<file path="src/rtl/mem_arbiter_pkg.sv">
// Shared types and defaults for the single-port memory arbiter.
package mem_arbiter_pkg;

  localparam int unsigned AW_DEF         = 8;
  localparam int unsigned DW_DEF         = 16;
  localparam int unsigned STARVE_MAX_DEF = 3;
  // Wide enough for any STARVE_MAX in 1..15
  localparam int unsigned CNT_W          = 4;

  // Run sequencer states
  typedef enum logic [1:0] {
    ST_LOAD   = 2'd0,
    ST_START  = 2'd1,
    ST_RUN    = 2'd2,
    ST_HALTED = 2'd3
  } arb_state_e;

  // Owner of the read issued in the previous cycle
  typedef enum logic [1:0] {
    TAG_NONE = 2'd0,
    TAG_LD   = 2'd1,
    TAG_D    = 2'd2,
    TAG_I    = 2'd3
  } owner_tag_e;

  // Saturating increment for the fetch starvation counter
  function automatic logic [CNT_W-1:0] sat_inc(input logic [CNT_W-1:0] v,
                                                input logic [CNT_W-1:0] lim);
    return (v >= lim) ? lim : v + CNT_W'(1);
  endfunction

endpackage

</file>
<file path="src/rtl/mem_arb_priority.sv">
// Combinational grant selection: loader > data > fetch, with a starvation
// override that lets a long-refused fetch jump ahead of a data access.
module mem_arb_priority
  import mem_arbiter_pkg::*;
#(
  parameter int unsigned STARVE_MAX = STARVE_MAX_DEF
) (
  input  logic             ld_req,
  input  logic             d_req,
  input  logic             i_req,
  input  logic             cpu_en,
  input  logic [CNT_W-1:0] starve_cnt,
  output logic             ld_sel_c,
  output logic             d_sel_c,
  output logic             i_sel_c
);

  logic starve_hit;

  assign starve_hit = i_req & (starve_cnt == CNT_W'(STARVE_MAX));

  // One-hot grant; CPU ports are only eligible while the CPU is running
  always_comb begin
    ld_sel_c = 1'b0;
    d_sel_c  = 1'b0;
    i_sel_c  = 1'b0;
    if (ld_req) begin
      ld_sel_c = 1'b1;
    end else if (cpu_en) begin
      if (starve_hit) begin
        i_sel_c = 1'b1;
      end else if (d_req) begin
        d_sel_c = 1'b1;
      end else if (i_req) begin
        i_sel_c = 1'b1;
      end
    end
  end

endmodule

</file>
<file path="src/rtl/mem_arbiter.sv">
// Single-port SRAM arbiter and run sequencer for the 16-bit pipeline CPU.
// Grants are decided within the cycle; read data returns one cycle later
// to whichever requester issued the read.
module mem_arbiter
  import mem_arbiter_pkg::*;
#(
  parameter int unsigned AW         = AW_DEF,
  parameter int unsigned DW         = DW_DEF,
  parameter int unsigned STARVE_MAX = STARVE_MAX_DEF
) (
  input  logic          clock,
  input  logic          reset,
  input  logic          ld_req,
  input  logic          ld_we,
  input  logic [AW-1:0] ld_addr,
  input  logic [DW-1:0] ld_wdata,
  input  logic          ld_done,
  output logic          ld_gnt,
  output logic          ld_rvalid,
  output logic [DW-1:0] ld_rdata,
  input  logic          i_req,
  input  logic [AW-1:0] i_addr,
  output logic          i_gnt,
  output logic          i_rvalid,
  output logic [DW-1:0] i_rdata,
  input  logic          d_req,
  input  logic          d_we,
  input  logic [AW-1:0] d_addr,
  input  logic [DW-1:0] d_wdata,
  output logic          d_gnt,
  output logic          d_rvalid,
  output logic [DW-1:0] d_rdata,
  input  logic          cpu_halt,
  output logic          cpu_hold,
  output logic          cpu_start,
  output logic          stall,
  output logic          mem_en,
  output logic          mem_we,
  output logic [AW-1:0] mem_addr,
  output logic [DW-1:0] mem_wdata,
  input  logic [DW-1:0] mem_rdata
);

  arb_state_e       state_q;
  owner_tag_e       tag_q;
  logic [CNT_W-1:0] starve_q;
  logic             cpu_en;
  logic [DW-1:0]    ld_rdata_q;
  logic [DW-1:0]    d_rdata_q;
  logic [DW-1:0]    i_rdata_q;

  assign cpu_en = (state_q == ST_RUN);

  mem_arb_priority #(
    .STARVE_MAX (STARVE_MAX)
  ) u_priority (
    .ld_req     (ld_req),
    .d_req      (d_req),
    .i_req      (i_req),
    .cpu_en     (cpu_en),
    .starve_cnt (starve_q),
    .ld_sel_c   (ld_gnt),
    .d_sel_c    (d_gnt),
    .i_sel_c    (i_gnt)
  );

  // Steer the granted requester onto the SRAM port; idle bus is all zero
  always_comb begin
    mem_en    = 1'b0;
    mem_we    = 1'b0;
    mem_addr  = '0;
    mem_wdata = '0;
    if (ld_gnt) begin
      mem_en    = 1'b1;
      mem_we    = ld_we;
      mem_addr  = ld_addr;
      mem_wdata = ld_wdata;
    end else if (d_gnt) begin
      mem_en    = 1'b1;
      mem_we    = d_we;
      mem_addr  = d_addr;
      mem_wdata = d_wdata;
    end else if (i_gnt) begin
      mem_en    = 1'b1;
      mem_addr  = i_addr;
    end
  end

  // Pipeline stall whenever a CPU port waits; meaningless while frozen
  assign stall = ~cpu_hold & ((i_req & ~i_gnt) | (d_req & ~d_gnt));

  // Read data is routed straight from the SRAM in the cycle after the grant
  assign ld_rvalid = (tag_q == TAG_LD);
  assign d_rvalid  = (tag_q == TAG_D);
  assign i_rvalid  = (tag_q == TAG_I);
  assign ld_rdata  = ld_rvalid ? mem_rdata : ld_rdata_q;
  assign d_rdata   = d_rvalid  ? mem_rdata : d_rdata_q;
  assign i_rdata   = i_rvalid  ? mem_rdata : i_rdata_q;

  // Run sequencer: load -> start pulse -> run -> halted -> start ...
  always_ff @(posedge clock) begin
    if (reset) begin
      state_q   <= ST_LOAD;
      cpu_hold  <= 1'b1;
      cpu_start <= 1'b0;
    end else begin
      cpu_start <= 1'b0;
      case (state_q)
        ST_LOAD, ST_HALTED: begin
          if (ld_done) begin
            state_q   <= ST_START;
            cpu_hold  <= 1'b0;
            cpu_start <= 1'b1;
          end
        end
        ST_START: begin
          state_q  <= ST_RUN;
          cpu_hold <= 1'b0;
        end
        ST_RUN: begin
          if (cpu_halt) begin
            state_q  <= ST_HALTED;
            cpu_hold <= 1'b1;
          end
        end
        default: begin
          state_q  <= ST_LOAD;
          cpu_hold <= 1'b1;
        end
      endcase
    end
  end

  // Count consecutive refused fetches while running
  always_ff @(posedge clock) begin
    if (reset) begin
      starve_q <= '0;
    end else if (i_gnt || !i_req) begin
      starve_q <= '0;
    end else if (cpu_en) begin
      starve_q <= sat_inc(starve_q, CNT_W'(STARVE_MAX));
    end
  end

  // Remember who owns the read issued this cycle
  always_ff @(posedge clock) begin
    if (reset) begin
      tag_q <= TAG_NONE;
    end else if (mem_en && !mem_we) begin
      if (ld_gnt) begin
        tag_q <= TAG_LD;
      end else if (d_gnt) begin
        tag_q <= TAG_D;
      end else begin
        tag_q <= TAG_I;
      end
    end else begin
      tag_q <= TAG_NONE;
    end
  end

  // Hold each port's last delivered word between reads
  always_ff @(posedge clock) begin
    if (reset) begin
      ld_rdata_q <= '0;
      d_rdata_q  <= '0;
      i_rdata_q  <= '0;
    end else begin
      if (ld_rvalid) ld_rdata_q <= mem_rdata;
      if (d_rvalid)  d_rdata_q  <= mem_rdata;
      if (i_rvalid)  i_rdata_q  <= mem_rdata;
    end
  end

endmodule

</file>
<file path="config.mk">
export PLATFORM = ihp-sg13g2
export DESIGN_NAME = mem_arbiter
export DESIGN_NICKNAME = d
export VERILOG_FILES = /design/src/rtl/mem_arbiter_pkg.sv /design/src/rtl/mem_arb_priority.sv /design/src/rtl/mem_arbiter.sv
export SDC_FILE = /design/constraint.sdc
export NUM_CORES = 1
export LEC_CHECK = 0
export ABC_AREA = 1
export BUFFER_PORTS_ARGS = -buffer_cell sg13g2_buf_4
export CORE_UTILIZATION = 48
export CTS_CLUSTER_SIZE = 6
export DETAILED_ROUTE_END_ITERATION = 10
export PLACE_DENSITY = 0.83
export SLEW_MARGIN = 20
export SYNTH_ARGS = -nofsm -noshare
export SYNTH_HDL_FRONTEND = slang
export SYNTH_SLANG_ARGS = --single-unit
</file>
<file path="constraint.sdc">
create_clock -name clock -period 1.16 [get_ports clock]
set_input_delay 0 -clock clock [delete_from_list [all_inputs] [get_ports clock]]
set_output_delay 0 -clock clock [all_outputs]
set_load 0.01 [all_outputs]
</file>
==> flow_metrics.py <==
metrics = {
    "cts": {
        "cts_root_buf": "buf_4",
        "clk_latency_ps": 230,
        "cts_tree": "done",
        "cts_sinks": 56,
        "clockBufferDepth": 2,
        "htreeDepth": 3,
        "cts.clk_slew.worst_paths_ps": 50,
        "cts_buffers": 9,
    },
    "layout": {
        "multiInputGateArea_um2": 2315,
        "final_cell_area_um2": 8907,
        "syn2layout_area_growth_pct": 64.73,
        "register_area_um2": 2749,
        "antennaDiodeCount": 0,
        "post_route_cells_drive_above_1_share_pct": 29.67,
        "layout_commonest_cell": "nand2_1",
        "final_cell_mix": "nand2_1 (194), buf_4 (177), tiehi (56)",
        "num-nets-final": 757,
        "final.fill_count": 418,
    },
    "worst_setup_path": {
        "arrival_ps": 1140,
        "cp-end-kind": "primary output",
        "cp_top_family": "buffers and inverters",
        "start_kind": "flip-flop",
        "worstSetupPathType": "flip-flop to primary output",
        "crit_buf_inv": 5,
        "slowest_stage": "dfrbpq_2",
        "slowest_delay_ps": 200,
        "cp_max_fo": 6,
        "worstPathRequired_ps": 1160,
        "crit_chain": "inv_2 > nor3_2 > nand3_1 > buf_4 > buf_8 > buf_8 > o21ai_1 > buf_4",
    },
    "placement": {
        "place_area_um2": 8234,
        "io_buffers": 163,
        "dp_hpwl_mm": 12.75,
        "pre_cts_slack_ps": 104.2,
        "gp_congestion": 0.6089,
    },
    "timing": {
        "hold_violations": 0,
        "setup-violations-final": 0,
        "fin_crit_ps": 1139,
        "clock_skew_ps": 4.009,
        "post-route-period-util_pct": 98.22,
        "tightest_slew_ps": 173.4,
        "grt_setup_unrepaired": "yes",
        "hold_slack_ps": 60.11,
        "fin_setup_tns_ps": 0,
        "slew_headroom_pct": 93.08,
        "drv_fanout": 0,
        "maxSlewViolCount": 0,
        "max_freq_ghz": 0.8777,
        "setup_ws_ps": 20.67,
    },
    "floorplanning": {
        "start_util_pct": 50.17,
        "die_x_um": 141.1,
        "dieArea_um2": 19920,
        "die-height_um": 141.1,
        "num_rows": 27,
        "coreArea_um2": 10780,
        "ioPinCount": 164,
        "n_tap_cell": 0,
    },
    "yosys": {
        "ys.warnings.count": 1,
        "synth_cells": 399,
        "ys_seq_area_share_pct": 50.74,
        "netlist_area_um2": 5407,
        "synth_area_leaders": "dfrbpq_1 (51%), nand2_1 (26%), a21oi_1 (8.9%), o21ai_1 (3.5%), inv_1 (3.0%)",
        "synth.avg_cell_area_um2": 13.55,
        "synth_top_area_share_pct": 50.74,
        "synth_cell_types": 19,
        "synth-seq-cells": 56,
        "yosysTopAreaCell": "dfrbpq_1",
    },
    "hold_path": {
        "hold_class": "input port to flip-flop",
    },
    "power": {
        "vdd_drop_max_v": 0.006965,
        "pwr-share-seq_pct": 65.7,
        "comb_power_share_pct": 17.8,
        "switchingPower_uw": 740.8,
        "power.density_nw_per_um2": 462.9,
        "intPower_uw": 3382,
        "p_sw_share_pct": 17.97,
        "p_clk_share_pct": 16.5,
        "p_leak_uw": 0.2000,
    },
    "routing": {
        "drc": 0,
        "ant_nets": 0,
        "routed_via_density": 5.064,
        "routedWlPerCell_um": 23.37,
        "vias": 3413,
        "drt_wl_total_mm": 15.75,
        "drt_iter0_drc": 208,
        "firstDrtPassIters": 4,
    },
    "grt": {
        "first_global_vias": 3452,
        "track_usage_pct": 10.71,
        "grt_overflow": 0,
        "grt_max_degree": 9,
        "grt_pass1_wl_mm": 23.45,
        "antenna_found_initial": 0,
    },
    "job": {
        "cap_violations": 0,
    },
    "outcome": {
        "run_status": "completed",
    },
}
worst min-delay path, delay by kind of cell:
kind / cells / cell delay [ps]
buf+inv: 2 / 110
compound gates: 2 / 150
flip-flops by register name (all words and copies together), names as in the netlist:
name,cells
starve_q,2
tag_q,2
state_q,2
d_rdata_q,16
ld_rdata_q,16
cpu_hold,1
i_rdata_q,16
cpu_start,1
final timing paths:
path	from	endpoint	slack, ps	cells past startpoint
worst max-delay path	state_q[1]$_SDFFE_PP0P_	mem_wdata[6]	20	8
worst max register to register	state_q[1]$_SDFFE_PP0P_	tag_q[1]$_SDFF_PP0_	140	8
worst min-delay path	cpu_halt	cpu_hold$_SDFFE_PP1P_	60	4
worst min register to register	ld_rdata_q[14]$_SDFF_PP0_	ld_rdata_q[14]$_SDFF_PP0_	310	2
kinds of logic (layout without fill, tap and decap cells):
logic type,count (synthesis),after routing,synth area share (%)
AOI/OAI and AO/OA,75,75,12.65
buffers and inverters,50,270,6.376
and+or+nand+nor,217,217,30.10
DFF,56,56,50.74
other,1,56,0.1342
Yosys cell counts:
master and n:
buf_2 3, nor2_2 1, nor2_1 2, nand2_2 2, nand3_1 12, inv_1 30, nor3_1 3, nand2_1 195
a21o_1 1, and3_1 1, a21oi_1 53, buf_1 12, tiehi 1, buf_8 1, o21ai_1 21, buf_4 2
inv_2 2, dfrbpq_1 56, nor3_2 1
what timing repair did:
action	in CTS	in global routing
hold endpoints to repair	52	0
pin swaps	5	6
resized for setup	9	15
hold buffers	19	0
setup buffers	6	11
setup endpoints to repair	27	50
metal layers:
layer	part of all wire [%]	track usage (%)	wire, um
Metal2	50	27.14	7901
Metal3	46	16.86	7244
Metal4	3.8	0	598
Metal5	0.044	0	7
metrics by stage:
step	std cells	utilization, %	power, uW
finish	674	82.64	4123
global route	674	82.64	4269
CTS	663	81.23	4108
detailed placement	629	76.40	3396
global placement	629	76.40	3378
floorplan	454	-	2979
area by class of cell:
class                           count  share of cell area (%)
Tie cell                           56                   4.563
Sequential cell                    56                   30.86
Inverter                           32                   2.139
Timing Repair Buffer              229                   34.98
Multi-Input combinational cell    292                   25.99
Clock buffer                        9                   1.467
power by group through the flow:
stage	Clock (uW)	Combinational [uW]	Sequential [uW]
3_5_place_dp	0	653	2740
5_1_grt	763	798	2710
4_1_cts	692	709	2710
3_3_place_gp	0	637	2740
6_report	679	736	2710
2_1_floorplan	0	238	2740
(Power assumes the default switching activity.)
